[src/rtl/shift_reg_n.sv]
// -----------------------------------------------------------------------------
// shift_reg_n
//
// Parametrised universal shift register with a multi-cycle "shift by N"
// sequencer. A single step of any operation can be executed directly from
// IDLE (en), or a shift/rotate can be repeated amt times under a busy/done
// handshake (start). Used as a serial/parallel converter and a small
// bit-manipulation engine.
//
// Operation codes (sel / latched op):
//   000 hold                    100 rotate right
//   001 load data               101 logical shift left, LSB <- 0
//   010 shift right, MSB <- rin 110 arithmetic shift right
//   011 shift left,  LSB <- lin 111 rotate left
//
// Ports:
//   clk    rising-edge clock
//   clr    synchronous active-high reset, overrides everything
//   en     execute sel once this cycle (IDLE only)
//   start  begin sequenced operation (IDLE only), priority over en
//   sel    operation code
//   amt    repeat count for a sequenced shift/rotate
//   data   parallel load value
//   rin    serial input entering the MSB on shift right
//   lin    serial input entering the LSB on shift left
//   out    register contents
//   rout   out[0]
//   lout   out[WIDTH-1]
//   busy   high while the sequencer is running
//   done   one-cycle completion pulse after a start
// -----------------------------------------------------------------------------
module shift_reg_n #(
    parameter int WIDTH = 8,
    parameter int AMT_W = 4
) (
    input  logic             clk,
    input  logic             clr,
    input  logic             en,
    input  logic             start,
    input  logic [2:0]       sel,
    input  logic [AMT_W-1:0] amt,
    input  logic [WIDTH-1:0] data,
    input  logic             rin,
    input  logic             lin,
    output logic [WIDTH-1:0] out,
    output logic             rout,
    output logic             lout,
    output logic             busy,
    output logic             done
);

    typedef enum logic {
        IDLE = 1'b0,
        RUN  = 1'b1
    } state_t;

    state_t           state_q, state_nxt;
    logic [WIDTH-1:0] q_q,     q_nxt;
    logic [AMT_W-1:0] cnt_q,   cnt_nxt;
    logic [2:0]       op_q,    op_nxt;
    logic             done_q,  done_nxt;

    // One step of the selected operation applied to the current value.
    // Serial inputs are taken as they are at the executing edge, so a long
    // shift streams whatever rin/lin carry cycle by cycle.
    function automatic logic [WIDTH-1:0] step(
        input logic [2:0]       op,
        input logic [WIDTH-1:0] cur,
        input logic [WIDTH-1:0] ld,
        input logic             si_r,
        input logic             si_l
    );
        logic [WIDTH-1:0] r;
        case (op)
            3'b000:  r = cur;
            3'b001:  r = ld;
            3'b010:  r = {si_r, cur[WIDTH-1:1]};
            3'b011:  r = {cur[WIDTH-2:0], si_l};
            3'b100:  r = {cur[0], cur[WIDTH-1:1]};
            3'b101:  r = {cur[WIDTH-2:0], 1'b0};
            3'b110:  r = {cur[WIDTH-1], cur[WIDTH-1:1]};
            default: r = {cur[WIDTH-2:0], cur[WIDTH-1]};
        endcase
        return r;
    endfunction

    // Next-state / datapath decision.
    always_comb begin
        // NOTE: every signal written here gets a default first; a path that
        // leaves one unassigned would infer a latch.
        state_nxt = state_q;
        q_nxt     = q_q;
        cnt_nxt   = cnt_q;
        op_nxt    = op_q;
        done_nxt  = 1'b0;

        case (state_q)
            IDLE: begin
                if (start) begin
                    if (sel[2:1] == 2'b00) begin
                        // hold/load are not repeatable: execute once, amt ignored
                        q_nxt    = step(sel, q_q, data, rin, lin);
                        done_nxt = 1'b1;
                    end else if (amt == '0) begin
                        // zero-length sequence completes without touching out
                        done_nxt = 1'b1;
                    end else begin
                        // the start edge only arms the sequencer; no data change
                        op_nxt    = sel;
                        cnt_nxt   = amt;
                        state_nxt = RUN;
                    end
                end else if (en) begin
                    q_nxt = step(sel, q_q, data, rin, lin);
                end
            end

            RUN: begin
                q_nxt   = step(op_q, q_q, data, rin, lin);
                cnt_nxt = cnt_q - AMT_W'(1);
                if (cnt_q == AMT_W'(1)) begin
                    state_nxt = IDLE;
                    done_nxt  = 1'b1;
                end
            end

            default: state_nxt = IDLE;
        endcase
    end

    always_ff @(posedge clk) begin
        // NOTE: sequential state uses non-blocking assignments so every
        // register samples the pre-edge values regardless of statement order.
        if (clr) begin
            state_q <= IDLE;
            q_q     <= '0;
            cnt_q   <= '0;
            op_q    <= 3'b000;
            done_q  <= 1'b0;
        end else begin
            state_q <= state_nxt;
            q_q     <= q_nxt;
            cnt_q   <= cnt_nxt;
            op_q    <= op_nxt;
            done_q  <= done_nxt;
        end
    end

    assign out  = q_q;
    assign rout = q_q[0];
    assign lout = q_q[WIDTH-1];
    assign busy = (state_q == RUN);
    assign done = done_q;

endmodule
[config.mk]
export PLATFORM = asap7
export DESIGN_NAME = shift_reg_n
export DESIGN_NICKNAME = d
export VERILOG_FILES = /design/src/rtl/shift_reg_n.sv
export SDC_FILE = /design/constraint.sdc
export NUM_CORES = 1
export LEC_CHECK = 0
export BUFFER_PORTS_ARGS = -buffer_cell BUFx2_ASAP7_75t_R
export CELL_PAD_IN_SITES_DETAIL_PLACEMENT = 1
export CELL_PAD_IN_SITES_GLOBAL_PLACEMENT = 1
export CORE_ASPECT_RATIO = 1.4
export CORE_MARGIN = 1.2
export CORE_UTILIZATION = 40
export CORNER = BC
export CTS_CLUSTER_DIAMETER = 30
export DETAILED_ROUTE_END_ITERATION = 12
export GPL_ROUTABILITY_DRIVEN = 0
export PLACE_DENSITY_LB_ADDON = 0.1
export SLEW_MARGIN = 20
export SYNTH_ARGS = -nofsm -noshare
export SYNTH_HDL_FRONTEND = slang
export SYNTH_SLANG_ARGS = --single-unit
[constraint.sdc]
# times in ps, capacitances in fF
create_clock -name clk -period 240 [get_ports clk]
set_clock_uncertainty 5 [all_clocks]
set_input_delay 0 -clock clk [delete_from_list [all_inputs] [get_ports clk]]
set_output_delay 0 -clock clk [all_outputs]
set_load 3 [all_outputs]
# Word-level counts from Yosys, hierarchy flattened
# Index checks and enable logic that the tools add are counted.
dict set report totals {
  reg_bits 17
  inputBits 21
  output_inout_bits 12
  word_cells 58
}
dict set report classes {
  n_addsub 1
  reduce_logical 8
  n_eq_ne 20
  bitwise 3
  mux 20
}
# cell count
set ops {}
lappend ops {{8-bit case mux with 7 select lines} 2}
lappend ops {{8-bit two-way mux} 3}
lappend ops {{3-bit equality test, second input constant} 6}
lappend ops {{8-bit case mux with 2 select lines} 1}
lappend ops {{3-bit by 2-bit equality test with 1-bit output, second input constant} 4}
lappend ops {{4-bit two-way mux} 3}
lappend ops {{2-bit inequality test, second input constant} 5}
lappend ops {{1-bit two-way mux} 8}
lappend ops {{4-bit case mux with 2 select lines} 1}
lappend ops {{4-bit AND reduction} 2}
lappend ops {{3-bit by 1-bit equality test with 1-bit output, second input constant} 2}
lappend ops {{3-bit zero test} 2}
lappend ops {{3-bit inequality test, second input constant} 2}
lappend ops {{3-bit AND reduction} 2}
lappend ops {{4-bit by 1-bit equality test with 1-bit output, second input constant} 1}
lappend ops {{4-bit zero test} 1}
lappend ops {{1-bit case mux with 2 select lines} 2}
lappend ops {{4-bit by 1-bit subtractor with 4-bit output, second input constant} 1}
lappend ops {{1-bit NOT} 3}
lappend ops {{2-bit zero test} 1}

# Logic depth before layout (Yosys ltp)
# Gate-level depths: netlist of run 1.
dict set report depth {
  depth_word 5
  mapped_depth 8
  mapped_depth_nobuf 5
}

# Worst setup path after synthesis of run 1
# Ideal clock, no wire load.
dict set report synth_path {
  path_type {register to register}
  start {register op_q[2]}
  end {register q_q[0] (netlist: out[0])}
  n_path_buf 3
  synth_period_minus_slack_ps 178.4
  slack_ps 61.6
  setup_ps 15.0
  required_time_ps 220.0
  t_arrival_ps 158.4
  stages_incl_launch_ff 9
  cell_sequence {DFFHQNx1 > BUFx6f > AND3x1 > OA22x2 > OR2x2 > BUFx6f > BUFx12f > AO21x1 > OA21x2}
}
dict set report synth_via {
  elab_chain_len 3
  word_cells_on_any_way 11
  cone_classes {7 x eq/ne; 2 x mux; 2 x reduce/logical}
}
# element line
set synth_rtl {}
lappend synth_rtl {{start, declared} 60} ;# logic [2:0] op_q, op_nxt;
lappend synth_rtl {{start signal, assigned} 144} ;# op_q <= op_nxt;
lappend synth_rtl {{3-bit equality test, or another cell as far along} 74} ;# case (op)
lappend synth_rtl {{8-bit case mux with 7 select lines / 2-bit inequality test (equally long branches)} n/a}
lappend synth_rtl {{8-bit case mux with 2 select lines / 3-bit AND reduction (equally long branches)} n/a}
lappend synth_rtl {{end signal, assigned} 142} ;# q_q <= q_nxt;
lappend synth_rtl {{end, declared} 58} ;# logic [WIDTH-1:0] q_q, q_nxt;
# Parallel ways exist; a longest one is shown, timed or not.
# A chain may end at the register's enable or synchronous reset.

# Worst setup path after layout of run 1
dict set report layout_path {
  start {register state_q (netlist: busy)}
  end {register cnt_q[3]}
}
dict set report layout_via {
  elab_chain_len 3
  word_cells_on_any_way 6
  cone_classes {3 x eq/ne; 1 x mux; 1 x bitwise; 1 x reduce/logical}
}
# element line
set layout_rtl {}
lappend layout_rtl {{start, declared} 57} ;# state_t state_q, state_nxt;
lappend layout_rtl {{start signal, assigned} 141} ;# state_q <= state_nxt;
lappend layout_rtl {{1-bit NOT} n/a}
lappend layout_rtl {{2-bit inequality test (no source line)} n/a}
lappend layout_rtl {{3-bit AND reduction (no source line)} n/a}
lappend layout_rtl {{end signal, assigned} 143} ;# cnt_q <= cnt_nxt;
lappend layout_rtl {{end, declared} 59} ;# logic [AMT_W-1:0] cnt_q, cnt_nxt;
# Parallel ways exist; a longest one is shown, timed or not.

==> qor.txt, run 1 <==
Outcome: complete, no violations
Number of global-route vias before repair: 1978
Clock slew at reported path FFs: 25 ps
Total wire length: 594 um
Relative slew slack: 77.23%
M4 routed WL: 28 um
Share of cells above drive strength 1: 41.84%
Most common cell in the synthesized netlist: INVx1
Clock Latency Late Sink: 35 ps
Syn_area_per_cell: 0.1125 sq um
Initial drt markers: 30
DR vias/cell: 6.485
Final number of hold-violating endpoints: 0
Setup violations, final: 0
M3 wire length: 329 um
Synth unique cells: 29
Cells after Synth: 200
TritonCTS clock tree: built
Yosys warnings: 1
Final instance area: 26.55 sq um
Vias: 1965
First-pass GRT wire length: 940 um
GRT overflow: 0
Critical Path Fanout Max: 12
CTS max path bufs: 2
Ranking of synthesized cells by area: DFFHQNx1 22%, OA211x2 6.7%, NOR2x1 6.6%
Wl on M2: 215 um
Top cell type's share of synthesized area: 22.03%
Crit Path Category: flop to flop
Cell accounting for the most synthesized area: DFFHQNx1
Period utilisation layout: 93.67%
Slew Limit Fails: 0
Worst path required time: 263 ps
Cell Area, Synth: 22.50 sq um
Port bufs: 32
Syn-to-layout area delta: 18.02%
Initial Util: 41.57%
Worst-Margin Slew: 72.86 ps
Min-Delay Path Class: primary input to flop
Hold Buf Count CTS: 17
Largest net degree at the start of global routing: 16
Nets: 261
Drt first pass iters: 2
Crit path launch type: flop
Area after DPL: 24.95 sq um
Routed wire length per instance: 1.960 um
Die area: 98.50 sq um
Max VDD drop: 2325 uV
RSZ-0062 raised after global routing: no
Post-route setup TNS: 0 ps
Overall power: 0.0003569 W
Asr flop ratio synth: 0%
Ys flop type: DFFHQNx1
Root Buffer: BUFx2
Hpwl dp: 443.2 um
Die width: 8.738 um
Sequential-to-total area share from yosys stat: 22.03%
PD cells: 13440 mW/mm^2
Core ar.: 54.12 sq um
Max Freq: 4448 MHz
Row count: 32
Worst path arrival time: 248 ps
Register bit total from synthesis: 17
Minimum clock period: 224.8 ps
DRT antenna net count: 0
Htree depth: 1
DRC violations left: 0
Syn_nets: 221
GRT Total Usage: 7.487%
Most frequent cells after synthesis: 23 x INVx1, 17 x DFFHQNx1, 17 x NOR2x1
Crit end category: flop
Maxcap violations: 0
Resize count post-CTS: 0
Ports: 33
Total CTS buffers: 3
N_diodes: 0
Die H: 11.27 um
Clock sinks: 17
Leakage: 15.98 nW
Setup Fix Bufs, Post-CTS: 0
[routing by layer]
metal	share of wire, %	global-route usage, %
M7	0	0
M5	3.2	2.040
M2	36	14.13
M6	0	0
M3	55	18.08
M4	4.7	1.491
[per-stage QoR]
stage,worst slack [ps],hold WS [ps],std cells,util (%)
2_1_floorplan,61.62,-2.090,200,-
3_3_place_gp,41.36,13.62,281,46.09
3_5_place_dp,38.73,13.61,281,46.09
4_1_cts,18.49,0.8411,302,48.92
5_1_grt,9.384,3.813,303,49.06
6_report,15.19,3.856,303,49.06
[final cells by class]
class	count	area, sq um
clock buffers	4	0.2916
fillers	409	27.57
inverters	23	1.006
multi-input cells	142	14.46
flip-flops and latches	17	4.957
well taps	64	1.866
repair buffers	53	3.966
[sequential cells by signal, indices dropped and copies added, names as in the netlist]
signal,count
busy,1
cnt_q,4
done,1
op_q,3
out,8
[cells in the final DEF (no fill, tap or decap), types with 4 or more instances in the layout]
master | Yosys | final
NAND2x1 | 12 | 12
AOI21x1 | 11 | 11
NOR2x1 | 17 | 17
AO21x1 | 4 | 4
DFFHQNx1 | 17 | 17
OR2x2 | 8 | 8
OR3x1 | 15 | 15
OA21x2 | 12 | 12
OAI21x1 | 4 | 4
AND2x2 | 4 | 4
OR4x1 | 5 | 5
OA211x2 | 13 | 13
AO32x1 | 7 | 7
AND3x1 | 13 | 13
BUFx2 | 8 | 54
INVx1 | 23 | 23
AND4x1 | 6 | 6
[path summary, 6_finish.rpt]
path	start	endpoint	slack [ps]	depth (start not counted)
max	busy	cnt_q[3]	15	8
min	clr	out[7]	4	4
max reg2reg	busy	cnt_q[3]	15	8
min reg2reg	out[7]	out[7]	54	2
[report_power, final]
| group | switching, W | internal [W] | leakage, nW |
|---|---|---|---|
| clock network | 0.0000393 | 0.0000223 | 0.174 |
| logic | 0.0000822 | 0.0000754 | 13.0 |
| registers | 0.0000159 | 0.000122 | 2.76 |
[critical path: stages, from the launching register on]
cell,delay (ps)
DFFHQNx1,57
BUFx6f,24
INVx1,31
AND2x2,23
AND3x1,27
AOI22x1,10
BUFx2,16
AOI21x1,8
BUFx2,15
[kinds of logic (layout without fill, tap and decap cells)]
| logic type | Yosys count | count (layout) | synth area share, % |
|---|---|---|---|
| AO/OA/AOI/OAI | 56 | 56 | 28.39 |
| XOR/XNOR | 2 | 2 | 1.426 |
| buffers and inverters | 41 | 80 | 13.67 |
| flip-flops | 17 | 17 | 22.03 |
| AND/OR/NAND/NOR | 84 | 84 | 34.48 |
No activity file was read; power rests on OpenSTA's default activity.
==> run 2: changes to the inputs <==
- CORE_UTILIZATION: 40 -> 43
==> run 2 against run 1 <==
Net effect:
- sequential power about the same
- clock power down 7.6%
- design area decreased by 0.99%
- register-to-register slack improved by 16 ps
- global-route usage up 0.19 points
- critical path depth down 1
- utilization rose by 2.9 points
- die area fell by 5.3%
- wire length decreased by 3.7%
- non-clock buffer count is 2 lower
- maximum frequency rose by 7.9%
- combinational power is essentially flat
- critical endpoint unchanged
- largest cell class unchanged
- highest routed layer unchanged
==> qor.txt, run 2 (synthesis results as in run 1) <==
Htree depth: 1
Slew Limit Fails: 0
Clock sinks: 17
Max reg flops: 8
Maxcap violations: 0
RR Startpoint: busy
Die area: 93.29 sq um
Final number of hold-violating endpoints: 0
Outcome: complete, no violations
FILL cells: 415
Hold wc startpoint: amt[0]
Die width: 8.513 um
N_diodes: 0
Initial Util: 44.44%
Die H: 10.96 um
CP max stage delay: 58 ps
FF/Latch Area: 4.957 sq um
DRT antenna net count: 0
Period utilisation layout: 86.81%
Post-route setup TNS: 0 ps
Leakage: 15.79 nW
Largest net degree at the start of global routing: 19
Delay-heaviest family, CP: buffers and inverters
WHS: 2.520 ps
Port bufs: 32
Crit Path Category: flop to flop
Max VDD drop: 2062 uV
Drt first pass iters: 4
Dpl cells: 279
Buf/Inv on CP: 3
Most frequent cells in the layout: 52 x BUFx2, 23 x INVx1, 17 x NOR2x1, 17 x DFFHQNx1, 15 x OR3x1
Ports: 33
TritonCTS clock tree: built
Crit path cell chain: INVx1, AND2x2, AND3x1, AOI22x1, BUFx2, AOI21x1, BUFx2
CP max-delay cell: DFFHQNx1
Worst-Margin Slew: 69.96 ps
Resize count post-CTS: 0
Total wire length: 572 um
Critical Path Fanout Max: 10
GRT overflow: 0
DR vias/cell: 6.441
Min-Delay Path Class: primary input to flop
Crit path launch: busy
Cell mode on critical path: BUFx2
Share of cells above drive strength 1: 41.35%
Multi-input logic area: 14.46 sq um
Max Freq: 4800 MHz
GRT Total Usage: 7.674%
Hpwl dp: 440.1 um
Relative slew slack: 78.14%
Crit path launch type: flop
Crit end category: flop
Minimum clock period: 208.4 ps
Routed wire length per instance: 1.913 um
Worst path required time: 262 ps
Setup violations, final: 0
Clock slew at reported path FFs: 22 ps
Setup Fix Bufs, Post-CTS: 0
DRC violations left: 0
Initial drt markers: 49
Total CTS buffers: 3
Most common cell after layout, fill and taps aside: BUFx2
Clock Latency Late Sink: 33 ps
Nets: 259
Root Buffer: BUFx2
Post-Layout Cell Count: 299
Syn-to-layout area delta: 16.85%
First-pass GRT wire length: 905 um
PD cells: 13320 mW/mm^2
RSZ-0062 raised after global routing: no
Number of global-route vias before repair: 1950
Row count: 31
CTS max path bufs: 2
Vias: 1926
Hold Buf Count CTS: 16
Core ar.: 50.62 sq um
Worst path arrival time: 230 ps
run 2: cell types whose count changed in the layout (fill, tap and decap cells not counted):
cell	previous run	this run
BUFx2	54	52
BUFx3	2	3
BUFx6f	1	0
run 2: power breakdown:
part	internal, W	switching (W)	total (W)
combinational	0.0000741	0.0000818	0.000156
sequential	0.000122	0.0000157	0.000137
clock	0.0000223	0.0000346	0.0000569
total	0.000218	0.000132	0.000350
run 2: area by class of cell:
type	count	share of cell area, %
Clock buffer	4	1.109
Inverter	23	3.827
Multi-Input combinational cell	142	55.02
Sequential cell	17	18.86
Tap cell	62	6.877
Timing Repair Buffer	51	14.31
run 2: through the flow:
| step | instance area (sq um) | utilization (%) | total power [W] | worst slack (ps) |
|---|---|---|---|---|
| 2_1_floorplan | 22.50 | - | 0.0002731 | 61.62 |
| 4_1_cts | 26.29 | 51.93 | 0.0003511 | 33.62 |
| 3_5_place_dp | 24.83 | 49.05 | 0.0002891 | 48.38 |
| 3_3_place_gp | 24.83 | 49.05 | 0.0002871 | 52.32 |
| 6_report | 26.29 | 51.93 | 0.0003502 | 31.65 |
| 5_1_grt | 26.29 | 51.93 | 0.0003620 | 24.55 |
run 2: layer usage:
metal | up-vias | track usage (%) | routed length [um]
M5 | 0 | 1.834 | 16
M7 | - | 0 | 0
M3 | 97 | 18.17 | 328
M2 | 1034 | 14.82 | 192
M1 | 772 | - | -
M4 | 23 | 1.610 | 35
M6 | 0 | 0 | 0
run 2: final timing paths:
check                           endpoint  slack (ps)  depth (start not counted)
worst max-delay path            cnt_q[3]          32                          7
worst min-delay path            cnt_q[0]           3                          4
worst max register to register  cnt_q[3]          32                          7
worst min register to register    out[7]          53                          2
run 2: tightest hold or removal path: cells and delay by family:
family,cells,cell delay [ps]
simple gates,1,11
compound gates,2,31
buf+inv,1,11
